===== src/rtl/display_capture.sv =====
// Purpose: receive-side mirror of the multiplexed 7-segment driver; rebuilds hex frame + radix points from scanned lines.
// Latency: slot captured SETTLE_CYCLES+1 edges after its strobe appears; completed frame published one edge after the last capture.
// Backpressure: none; free-running observer, frame_valid_o is a one-cycle pulse with no ready handshake.
module display_capture #(
    parameter int NUM_DIGITS    = 8,
    parameter int ACTIVE_LOW    = 1,
    parameter int SETTLE_CYCLES = 2
) (
    input  logic                      clock,
    input  logic                      reset,
    input  logic [NUM_DIGITS-1:0]     digit,
    input  logic [7:0]                segment,
    output logic [4*NUM_DIGITS-1:0]   value_o,
    output logic [NUM_DIGITS-1:0]     point_o,
    output logic                      frame_valid_o,
    output logic                      strobe_err_o,
    output logic                      pattern_err_o
);

    localparam logic [3:0] SETTLE_MAX = 4'(SETTLE_CYCLES);

    typedef enum logic [1:0] {
        IDLE   = 2'd0,
        SETTLE = 2'd1,
        HELD   = 2'd2
    } state_t;

    // Active-high views of the raw lines
    logic [NUM_DIGITS-1:0] digit_norm;
    logic [7:0]            seg_norm;

    assign digit_norm = (ACTIVE_LOW != 0) ? ~digit   : digit;
    assign seg_norm   = (ACTIVE_LOW != 0) ? ~segment : segment;

    // Sample stage and one-deep history for the stability compare
    logic [NUM_DIGITS-1:0] samp_digit;
    logic [7:0]            samp_seg;
    logic [NUM_DIGITS-1:0] prev_digit;
    logic [7:0]            prev_seg;

    // FSM and settle counter
    state_t     state;
    state_t     state_nxt;
    logic [3:0] settle_cnt;
    logic [3:0] settle_cnt_nxt;
    logic       capture;

    // Frame assembly
    logic [4*NUM_DIGITS-1:0] shadow_val;
    logic [NUM_DIGITS-1:0]   shadow_pt;
    logic [NUM_DIGITS-1:0]   seen;
    logic [NUM_DIGITS-1:0]   cap_mask;
    logic                    seen_full;

    logic       stable;
    logic       blank;
    logic       onehot;
    logic [4:0] glyph_dec;

    // Map an active-high gfedcba pattern to {illegal, nibble}
    function automatic logic [4:0] decode_glyph(input logic [6:0] g);
        logic [4:0] r;
        case (g)
            7'h3F:   r = {1'b0, 4'h0};
            7'h06:   r = {1'b0, 4'h1};
            7'h5B:   r = {1'b0, 4'h2};
            7'h4F:   r = {1'b0, 4'h3};
            7'h66:   r = {1'b0, 4'h4};
            7'h6D:   r = {1'b0, 4'h5};
            7'h7D:   r = {1'b0, 4'h6};
            7'h07:   r = {1'b0, 4'h7};
            7'h7F:   r = {1'b0, 4'h8};
            7'h6F:   r = {1'b0, 4'h9};
            7'h77:   r = {1'b0, 4'hA};
            7'h7C:   r = {1'b0, 4'hB};
            7'h39:   r = {1'b0, 4'hC};
            7'h5E:   r = {1'b0, 4'hD};
            7'h79:   r = {1'b0, 4'hE};
            7'h71:   r = {1'b0, 4'hF};
            default: r = {1'b1, 4'h0};
        endcase
        return r;
    endfunction

    assign stable    = (samp_digit == prev_digit) && (samp_seg == prev_seg);
    assign blank     = (samp_digit == '0);
    assign onehot    = !blank && ((samp_digit & (samp_digit - NUM_DIGITS'(1))) == '0);
    assign glyph_dec = decode_glyph(samp_seg[6:0]);
    assign cap_mask  = (capture && onehot) ? samp_digit : '0;
    assign seen_full = &seen;

    // Register normalised inputs and keep the previous sample
    always_ff @(posedge clock) begin
        if (reset) begin
            samp_digit <= '0;
            samp_seg   <= '0;
            prev_digit <= '0;
            prev_seg   <= '0;
        end else begin
            samp_digit <= digit_norm;
            samp_seg   <= seg_norm;
            prev_digit <= samp_digit;
            prev_seg   <= samp_seg;
        end
    end

    // FSM state and settle counter register
    always_ff @(posedge clock) begin
        if (reset) begin
            state      <= IDLE;
            settle_cnt <= '0;
        end else begin
            state      <= state_nxt;
            settle_cnt <= settle_cnt_nxt;
        end
    end

    // Next state: settle on a new strobe, capture once the sample has held long enough
    always_comb begin
        state_nxt      = state;
        settle_cnt_nxt = settle_cnt;
        capture        = 1'b0;
        case (state)
            IDLE: begin
                if (!blank) begin
                    state_nxt      = SETTLE;
                    settle_cnt_nxt = '0;
                end
            end
            SETTLE: begin
                if (blank) begin
                    state_nxt      = IDLE;
                    settle_cnt_nxt = '0;
                end else if (!stable) begin
                    settle_cnt_nxt = '0;
                end else if ((settle_cnt + 4'd1) >= SETTLE_MAX) begin
                    // This stable sample is the last one needed: capture now
                    capture        = 1'b1;
                    state_nxt      = HELD;
                    settle_cnt_nxt = SETTLE_MAX;
                end else begin
                    settle_cnt_nxt = settle_cnt + 4'd1;
                end
            end
            HELD: begin
                if (blank) begin
                    state_nxt      = IDLE;
                    settle_cnt_nxt = '0;
                end else if (!stable) begin
                    state_nxt      = SETTLE;
                    settle_cnt_nxt = '0;
                end
            end
            default: begin
                state_nxt      = IDLE;
                settle_cnt_nxt = '0;
            end
        endcase
    end

    // Shadow frame: one-hot captures write the addressed nibble and point
    always_ff @(posedge clock) begin
        if (reset) begin
            shadow_val <= '0;
            shadow_pt  <= '0;
        end else begin
            for (int i = 0; i < NUM_DIGITS; i++) begin
                if (cap_mask[i]) begin
                    shadow_val[4*i +: 4] <= glyph_dec[3:0];
                    shadow_pt[i]         <= samp_seg[7];
                end
            end
        end
    end

    // Frame publish, seen tracking and sticky errors; a capture on the clear edge joins the new frame
    always_ff @(posedge clock) begin
        if (reset) begin
            seen          <= '0;
            value_o       <= '0;
            point_o       <= '0;
            frame_valid_o <= 1'b0;
            strobe_err_o  <= 1'b0;
            pattern_err_o <= 1'b0;
        end else begin
            seen          <= (seen_full ? '0 : seen) | cap_mask;
            frame_valid_o <= seen_full;
            if (seen_full) begin
                value_o <= shadow_val;
                point_o <= shadow_pt;
            end
            if (capture && !onehot) begin
                strobe_err_o <= 1'b1;
            end
            if (capture && onehot && glyph_dec[4]) begin
                pattern_err_o <= 1'b1;
            end
        end
    end

endmodule


===== config.mk =====
export PLATFORM = asap7
export DESIGN_NAME = display_capture
export DESIGN_NICKNAME = d
export VERILOG_FILES = /design/src/rtl/display_capture.sv
export SDC_FILE = /design/constraint.sdc
export NUM_CORES = 1
export LEC_CHECK = 0
export BUFFER_PORTS_ARGS = -buffer_cell BUFx2_ASAP7_75t_R
export CAP_MARGIN = 40
export CORE_MARGIN = 1
export CORE_UTILIZATION = 61
export CORNER = BC
export CTS_BUF_LIST = BUFx2_ASAP7_75t_R BUFx4_ASAP7_75t_R BUFx8_ASAP7_75t_R
export DETAILED_ROUTE_END_ITERATION = 6
export GPL_TIMING_DRIVEN = 0
export PLACE_DENSITY = 0.83
export RECOVER_POWER = 100
export SLEW_MARGIN = 20
export SYNTH_ARGS = -nofsm -noshare
export SYNTH_HDL_FRONTEND = slang
export SYNTH_SLANG_ARGS = --single-unit

===== constraint.sdc =====
# times in ps, capacitances in fF
create_clock -name clock -period 340 [get_ports clock]
set_input_delay 34 -clock clock [delete_from_list [all_inputs] [get_ports clock]]
set_output_delay 34 -clock clock [all_outputs]
set_load 3 [all_outputs]

==> impl_metrics.yaml, run 1 <==
setup_path:
  cp_max_fo: 10
  crit_cells: 9
  worstPathRequired_ps: 387
  max_stage_delay_ps: 43
  critPathTopFamily: "simple AND/OR/NAND/NOR gates"
  r2r_start: "samp_seg[2]$_SDFF_PP0_"
  reg2reg_depth: 9
  end_kind: "register"
  worstPathCellList: "BUFx2 -> XOR2x2 -> OR4x1 -> OR5x1 -> OR5x1 -> BUFx2 -> BUFx6f -> OR5x1 -> OAI21x1"
  cp-start-kind: "register"
  critical_path_class: "register to register"
  cpMaxStageDelayCell: "OR5x1"
  worstPathArrival_ps: 346
  worstPathBufferInverterCount: 3
  timing.rr.end: "shadow_val[3]$_SDFFE_PP0P_"
  crit_path_frequent_cell: "OR5x1"
  rrSetupSlack_ps: 41
sta:
  fin_skew_ps: 3.49
  fin_crit_sh: 0.879
  slew_headroom: 0.821
  slew_viol_final: 0
  worstMarginPinSlew_ps: 57.2
  hold_viol: 0
  min_period_ps: 299
  finalSetupTns_ps: 0
  setup_violations: 0
  max_freq_mhz: 3340
  rsz0062_at_grt: "false"
global_routing:
  overflow: 0
  grt_max_degree: 17
  grt_pass1_vias: 5453
  grt_use_total: 0.103
  grt_pass1_wl_um: 2530
clocking:
  clkSinkCount: 127
  htreeDepth: 4
  clkTransAtPathRegs_ps: 12
  cts-root-buf: "BUFx4"
  cts_made_buffers: 17
  max-clock-path-buffers: 2
  clk_latency_ps: 58
  cts_tree: "done"
  cts_resized: 0
synthesis:
  synthCells: 604
  yosys.area.top_type: "DFFHQNx1"
  ys_types: 26
  ys_ff_latch: 127
  synth_nets: 622
  synth_most_common_cell: "DFFHQNx1"
  synth_ff_type: "DFFHQNx1"
  yosys_warnings: 1
  netlist.area_leader.share: 0.444
  netlist_area_um2: 83.3
  synthTopCellsByArea: "DFFHQNx1 44%, OA211x2 7.3%, NOR2x1 7.0%"
  yosysSeqAreaShare: 0.444
  async_flop_share: 0
  syn-mean-instance-area_um2: 0.138
  synth_common_cells: "127 x DFFHQNx1, 70 x INVx1, 67 x NOR2x1, 52 x OA211x2, 48 x BUFx2"
floorplan:
  ios: 61
  die_height_um: 13.7
  die_x_um: 13.7
  rows: 42
  die-area_um2: 187
  initial_core_util: 0.633
  core_area_um2: 132
cells_and_area:
  fin_nets: 732
  insertedDiodeCount: 0
  nFillCells: 622
  area_growth_syn_to_layout_pct: 15.9
  utilization: 0.733
  layout-drive-gt1-share: 0.409
status:
  outcome: "complete, no violations"
job:
  cap_violations: 0
detailed_routing:
  via_count: 5688
  wl_m2_um: 574
  vias_per_cell: 7.02
  first_pass_iters: 4
  wl_m3_um: 779
  ant_nets: 0
  wl_per_cell_um: 1.91
  finalWirelength_um: 1550
  drc: 0
  drt-initial-drc-count: 110
  dr_wl_m4_um: 139
worst_hold_path:
  worstHoldEndpoint: "samp_seg[5]$_SDFF_PP0_"
  hold_path_class: "input pin to register"
  worstHoldPathCells: 4
  min-delay-start: "segment[5]"
power_and_ir_drop:
  vdd_drop_max_mv: 5.04
  total_power_w: 0.00116
  p_leak_nw: 62.8
  powerDensity_mw_per_mm2: 12000
place:
  port_buffers: 59
  dp_hpwl_um: 1130
  place_congestion: 0.577
worst max path at each step:
| stage | slack (ps) | to | startpoint |
|---|---|---|---|
| final | 41 | shadow_val[3]$_SDFFE_PP0P_ | samp_seg[2]$_SDFF_PP0_ |
| after CTS | 59 | shadow_val[3]$_SDFFE_PP0P_ | samp_seg[0]$_SDFF_PP0_ |
| after detailed placement | 61 | shadow_val[3]$_SDFFE_PP0P_ | samp_seg[2]$_SDFF_PP0_ |
| after floorplan | 75 | shadow_val[3]$_SDFFE_PP0P_ | samp_seg[0]$_SDFF_PP0_ |
| after global routing | 33 | shadow_val[3]$_SDFFE_PP0P_ | samp_seg[2]$_SDFF_PP0_ |
| after global placement | 61 | shadow_val[3]$_SDFFE_PP0P_ | samp_seg[2]$_SDFF_PP0_ |
sequential cells by signal, indices dropped and copies added, names as in the netlist:
signal,cells
pattern_err_o,1
value_o,32
shadow_val,32
samp_digit,8
state,2
settle_cnt,2
seen,8
frame_valid_o,1
prev_digit,8
samp_seg,8
strobe_err_o,1
point_o,8
shadow_pt,8
prev_seg,8
cell usage in the layout, fill, tap and decap left out:
master / instances
AND2x2: 4
INVx2: 5
OAI21x1: 10
OR3x1: 17
AO32x1: 1
AND3x1: 12
OR5x1: 13
XOR2x2: 16
INVx3: 3
INVx5: 1
BUFx8: 19
BUFx6f: 2
MAJx2: 1
INVx1: 70
OR4x1: 23
OA21x2: 15
OA31x2: 24
BUFx4: 1
NOR2x1: 67
NOR3x1: 9
AO21x1: 31
INVx4: 2
DFFHQNx1: 127
OA211x2: 52
AND4x1: 5
XNOR2x2: 1
AND5x1: 2
AOI21x1: 6
BUFx2: 141
NAND2x1: 36
OR2x2: 10
metal layers:
layer,up-vias,part of all wire,track usage
M1,2277,-,-
M2,3007,0.37,0.216
M3,340,0.50,0.215
M4,62,0.090,0.0358
M5,2,0.035,0.0373
M6,0,0.0013,0
M7,-,0,0
power breakdown:
| group | total (W) | internal, W | switching, W |
|---|---|---|---|
| Sequential | 0.000574 | 0.000569 | 0.00000435 |
| Clock | 0.000496 | 0.000274 | 0.000222 |
| Combinational | 0.0000931 | 0.0000373 | 0.0000557 |
| Total | 0.00116 | 0.000880 | 0.000283 |
cell type report:
class                           instances  area (µm²)  share of cell area
Buffer                                 52        3.94              0.0408
Clock buffer                           20        3.43              0.0355
Clock inverter                         11       0.787             0.00815
Inverter                               70        3.06              0.0317
Multi-Input combinational cell        355        39.2               0.406
Sequential cell                       127        37.0               0.384
Tap cell                               84        2.45              0.0254
Timing Repair Buffer                   91        6.63              0.0687
what timing repair did:
action                                 CTS  global route
setup buffers                            0             0
hold buffers                            32             0
endpoints found under the hold margin   16             0
logic make-up (layout without fill, tap and decap cells):
logic type      Yosys count  after routing  share of synthesized area
compound gates          139            139                      0.210
xor+xnor                 17             17                     0.0327
fa+ha+maj                 1              1                    0.00157
buf+inv                 122            244                     0.0850
flops                   127            127                      0.444
simple gates            198            198                      0.226
stage by stage:
stage / setup WS [ps] / instances / hold WS (ps) / cell area (µm²)
floorplan: 75.4 / 604 / 29.2 / 83.3
detailed placement: 60.5 / 747 / 40.9 / 90.1
global route: 33.4 / 810 / 1.50 / 96.5
CTS: 59.4 / 810 / 2.02 / 96.6
finish: 41.0 / 810 / 3.82 / 96.5
global placement: 61.4 / 747 / 40.7 / 90.1
worst register-to-register path, stage by stage (launching register included):
cell	delay, ps
DFFHQNx1	35
BUFx2	24
XOR2x2	27
OR4x1	22
OR5x1	36
OR5x1	43
BUFx2	30
BUFx6f	26
OR5x1	37
OAI21x1	7
No activity file was read; power rests on OpenSTA's default activity.
==> run 2, diff against run 1 <==
--- a/config.mk
+++ b/config.mk
@@ -8,13 +8,13 @@
 export BUFFER_PORTS_ARGS = -buffer_cell BUFx2_ASAP7_75t_R
 export CAP_MARGIN = 40
 export CORE_MARGIN = 1
-export CORE_UTILIZATION = 61
+export CORE_UTILIZATION = 65
 export CORNER = BC
 export CTS_BUF_LIST = BUFx2_ASAP7_75t_R BUFx4_ASAP7_75t_R BUFx8_ASAP7_75t_R
 export DETAILED_ROUTE_END_ITERATION = 6
 export GPL_TIMING_DRIVEN = 0
-export PLACE_DENSITY = 0.83
-export RECOVER_POWER = 100
+export PLACE_DENSITY = 0.88
+export RECOVER_POWER = 50
 export SLEW_MARGIN = 20
 export SYNTH_ARGS = -nofsm -noshare
 export SYNTH_HDL_FRONTEND = slang
==> constraint.sdc (replaced) <==
# times in ps, capacitances in fF
create_clock -name clock -period 375 [get_ports clock]
set_input_delay 37.5 -clock clock [delete_from_list [all_inputs] [get_ports clock]]
set_output_delay 37.5 -clock clock [all_outputs]
set_load 1 [all_outputs]
==> impl_metrics.yaml, run 2 (synthesis results as in run 1) <==
status:
  outcome: "complete, no violations"
detailed_routing:
  first_pass_iters: 6
  finalWirelength_um: 1560
  wl_per_cell_um: 1.93
  vias_per_cell: 7.11
  ant_nets: 0
  drt-initial-drc-count: 88
  drc: 0
  via_count: 5752
sta:
  max_freq_mhz: 3530
  slew_viol_final: 0
  slew_headroom: 0.802
  setup_violations: 0
  finalSetupTns_ps: 0
  rsz0062_at_grt: "false"
  fin_crit_sh: 0.755
  worstMarginPinSlew_ps: 63.4
  hold_slack_ps: 7.60
  min_period_ps: 283
  hold_viol: 0
  fin_skew_ps: 4.45
global_routing:
  grt_pass1_wl_um: 2570
  grt_pass1_vias: 5492
  grt_max_degree: 17
  overflow: 0
  grt_use_total: 0.112
setup_path:
  startpoint: "samp_seg[2]$_SDFF_PP0_"
  crit_path_frequent_cell: "OR5x1"
  max_stage_delay_ps: 45
  cp_max_fo: 10
  r2r_start: "samp_seg[2]$_SDFF_PP0_"
  cpMaxStageDelayCell: "OR5x1"
  worstPathArrival_ps: 329
  critical_path_class: "register to register"
  end_kind: "register"
  worstPathRequired_ps: 421
  cp-start-kind: "register"
  worstPathCellList: "BUFx3 -> XOR2x2 -> OR4x1 -> OR5x1 -> OR5x1 -> BUFx6f -> BUFx6f -> OR5x1 -> OAI21x1"
floorplan:
  core_area_um2: 125
  initial_core_util: 0.667
  ios: 61
  rows: 41
  die-area_um2: 178
  die_x_um: 13.3
  die_height_um: 13.3
cells_and_area:
  insertedDiodeCount: 0
  final_cell_mix: "141 x BUFx2, 127 x DFFHQNx1, 70 x INVx1"
  area_growth_syn_to_layout_pct: 15.9
  fin_nets: 732
  layout-drive-gt1-share: 0.410
  reg_top3: "shadow_val (32), value_o (32)"
  layout_commonest_cell: "BUFx2"
place:
  place_congestion: 0.561
  dp_hpwl_um: 1130
  port_buffers: 59
clocking:
  clkSinkCount: 127
  clkTransAtPathRegs_ps: 13
  htreeDepth: 4
  clk_latency_ps: 58
  cts_made_buffers: 17
  postCtsSetupBuffers: 0
  max-clock-path-buffers: 2
  cts_tree: "done"
  cts-root-buf: "BUFx4"
job:
  cap_violations: 0
power_and_ir_drop:
  powerDensity_mw_per_mm2: 10900
  p_leak_nw: 63.0
  vdd_drop_max_mv: 8.51
worst_hold_path:
  hold_path_class: "input pin to register"
  min-delay-start: "digit[7]"
run 2: path summary, 6_finish.rpt:
kind,slack (ps),cells after the start,endpoint
min,8,4,samp_digit[7]$_SDFF_PP0_
max,92,9,shadow_val[3]$_SDFFE_PP0P_
min reg2reg,45,2,settle_cnt[1]$_SDFFE_PP0P_
max reg2reg,92,9,shadow_val[3]$_SDFFE_PP0P_
run 2: area by class of cell:
cell class                 instances  area, µm²
multi-input combinational        355       39.2
sequential                       127       37.0
fill                             566       28.4
timing repair buffer              91       6.63
buffer                            52       4.02
clock buffer                      21       3.40
inverter                          70       3.06
tap                               82       2.39
clock inverter                    11      0.787
run 2: power by group:
group	internal, W	switching, W
sequential	0.000516	0.00000399
combinational	0.0000339	0.0000507
clock	0.000244	0.000202
run 2: per-stage QoR:
step	area, µm²	worst slack [ps]	util	instances	power, W
final	96.5	91.9	0.773	809	0.00105
after global routing	96.5	85.1	0.773	809	0.00107
after CTS	96.5	94.6	0.773	809	0.00105
after detailed placement	90.0	94.9	0.721	745	0.000612
after global placement	90.0	96.1	0.721	745	0.000610
after floorplan	83.3	110	-	604	0.000599
run 2: worst max-delay path: cells and delay by family (launching register included):
| family | cells | cell delay (ps) |
|---|---|---|
| XOR/XNOR | 1 | 23 |
| AO/OA/AOI/OAI | 1 | 7 |
| flip-flops | 1 | 36 |
| buffers and inverters | 3 | 62 |
| AND/OR/NAND/NOR | 4 | 139 |
run 2: layer usage:
layer	vias to the layer above	track usage	routed length, µm
M1	2278	-	-
M2	3083	0.228	530
M3	336	0.244	834
M4	55	0.0365	153
M5	0	0.0359	45
M6	0	0	0
M7	-	0	0
run 2: repair_timing:
item                                   in CTS  in global routing
hold buffers                               32                  0
gates resized for setup                     0                  0
endpoints found under the hold margin      16                  0
==> run 3, diff against run 2 <==
--- a/config.mk
+++ b/config.mk
@@ -8,12 +8,12 @@
 export BUFFER_PORTS_ARGS = -buffer_cell BUFx2_ASAP7_75t_R
 export CAP_MARGIN = 40
 export CORE_MARGIN = 1
-export CORE_UTILIZATION = 65
+export CORE_UTILIZATION = 61
 export CORNER = BC
 export CTS_BUF_LIST = BUFx2_ASAP7_75t_R BUFx4_ASAP7_75t_R BUFx8_ASAP7_75t_R
 export DETAILED_ROUTE_END_ITERATION = 6
 export GPL_TIMING_DRIVEN = 0
-export PLACE_DENSITY = 0.88
+export PLACE_DENSITY = 0.83
 export RECOVER_POWER = 50
 export SLEW_MARGIN = 20
 export SYNTH_ARGS = -nofsm -noshare
==> constraint.sdc (replaced) <==
# times in ps, capacitances in fF
create_clock -name clock -period 270 [get_ports clock]
set_input_delay 27 -clock clock [delete_from_list [all_inputs] [get_ports clock]]
set_output_delay 27 -clock clock [all_outputs]
set_load 1 [all_outputs]
==> impl_metrics.yaml, run 3 (synthesis results as in run 1) <==
clocking:
  clkSinkCount: 127
  max-clock-path-buffers: 2
  cts_made_buffers: 17
  clk_latency_ps: 58
  clkTransAtPathRegs_ps: 12
  cts_tree: "done"
  htreeDepth: 4
  cts-root-buf: "BUFx4"
cells_and_area:
  nFillCells: 604
  layout-drive-gt1-share: 0.426
  final_cell_mix: "152 x BUFx2, 127 x DFFHQNx1, 70 x INVx1"
  layout_commonest_cell: "BUFx2"
  insertedDiodeCount: 0
  reg_top3: "shadow_val (32), value_o (32)"
  area_growth_syn_to_layout_pct: 18.1
  fin_nets: 753
job:
  cap_violations: 0
sta:
  fin_ws_ps: 4.34
  setup_violations: 0
  fin_crit_sh: 0.984
  rsz0062_at_grt: "false"
  max_freq_mhz: 3760
  hold_slack_ps: 9.64
  worstMarginPinSlew_ps: 57.4
  slew_headroom: 0.821
  fin_skew_ps: 3.30
  min_period_ps: 266
  slew_viol_final: 0
  hold_viol: 0
worst_hold_path:
  hold_path_class: "input pin to register"
setup_path:
  critical_path_class: "register to register"
  end_kind: "register"
  cp_max_fo: 8
  worstPathArrival_ps: 320
  worstPathCellList: "BUFx6f -> XOR2x2 -> OR4x1 -> OR5x1 -> OR5x1 -> BUFx6f -> BUFx6f -> OR4x1 -> OA211x2"
  cp-start-kind: "register"
  worstPathRequired_ps: 324
  critPathTopFamily: "simple AND/OR/NAND/NOR gates"
  rrSetupSlack_ps: 4
  max_stage_delay_ps: 40
  crit_path_frequent_cell: "BUFx6f"
  worstPathBufferInverterCount: 3
  cpMaxStageDelayCell: "OR5x1"
detailed_routing:
  drt-initial-drc-count: 108
  ant_nets: 0
  vias_per_cell: 6.95
  wl_m2_um: 594
  finalWirelength_um: 1610
  dr_wl_m4_um: 139
  drc: 0
  via_count: 5774
  wl_m3_um: 820
  first_pass_iters: 4
  wl_per_cell_um: 1.94
global_routing:
  grt_pass1_vias: 5612
  grt_pass1_wl_um: 2610
  overflow: 0
  grt_max_degree: 17
  grt_use_total: 0.107
place:
  preCtsSetupSlack_ps: -9.45
  dp_hpwl_um: 1130
  port_buffers: 59
  place_congestion: 0.577
floorplan:
  die_x_um: 13.7
  ios: 61
  rows: 42
  die-area_um2: 187
  initial_core_util: 0.633
  core_area_um2: 132
  die_height_um: 13.7
power_and_ir_drop:
  powerDensity_mw_per_mm2: 15000
  vdd_drop_max_mv: 6.34
  p_leak_nw: 64.9
status:
  outcome: "complete, no violations"
run 3: cell count changes in the layout (fill, tap and decap cells not counted):
cell / before / now
BUFx2: 141 / 152
BUFx3: 1 / 7
BUFx6f: 3 / 5
BUFx8: 18 / 19
INVx2: 3 / 5
INVx3: 7 / 3
INVx4: 0 / 2
run 3: layout make-up:
class,count,area [µm²],share of cell area
Clock inverter,11,0.787,0.00800
Inverter,70,3.06,0.0311
Timing Repair Buffer,112,8.30,0.0843
Clock buffer,20,3.43,0.0348
Multi-Input combinational cell,355,39.2,0.399
Buffer,52,4.13,0.0419
Sequential cell,127,37.0,0.376
Tap cell,84,2.45,0.0249
run 3: routing by layer:
metal,share of wire,GRT usage,vias up
M7,0,0,-
M3,0.51,0.225,351
M6,0,0,0
M5,0.034,0.0382,0
M4,0.086,0.0349,58
M1,-,-,2319
M2,0.37,0.222,3046
run 3: stage by stage:
stage | area [µm²] | utilization | TNS, ps | instances | total power (W)
CTS | 98.3 | 0.747 | 0 | 831 | 0.00147
finish | 98.4 | 0.747 | 0 | 831 | 0.00147
global route | 98.4 | 0.747 | 0 | 831 | 0.00150
global placement | 90.1 | 0.684 | -9.96 | 747 | 0.000848
detailed placement | 90.1 | 0.684 | -10.9 | 747 | 0.000850
floorplan | 83.3 | - | 0 | 604 | 0.000832
run 3: power by group:
| group | total [W] | switching [W] | internal, W |
|---|---|---|---|
| sequential | 0.000723 | 0.00000569 | 0.000717 |
| clock | 0.000625 | 0.000280 | 0.000345 |
| combinational | 0.000124 | 0.0000724 | 0.0000520 |
run 3: worst min-delay path: cells and delay by family:
family	cells	cell delay [ps]
simple gates	1	5
buf+inv	4	45
run 3: path summary, 6_finish.rpt:
kind / start / to / depth (start not counted)
max: samp_seg[0]$_SDFF_PP0_ / shadow_pt[1]$_SDFFE_PP0P_ / 9
min: segment[5] / samp_seg[5]$_SDFF_PP0_ / 5
max reg2reg: samp_seg[0]$_SDFF_PP0_ / shadow_pt[1]$_SDFFE_PP0P_ / 9
min reg2reg: samp_seg[7]$_SDFF_PP0_ / prev_seg[7]$_SDFF_PP0_ / 1
run 3: timing repair:
| item | 4_1_cts | 5_1_grt |
|---|---|---|
| hold buffers | 48 | 0 |
| setup buffers | 5 | 0 |
| setup endpoints to repair | 6 | 30 |
| resized for setup | 0 | 4 |
| hold endpoints to repair | 16 | 0 |
| pin swaps | 3 | 3 |
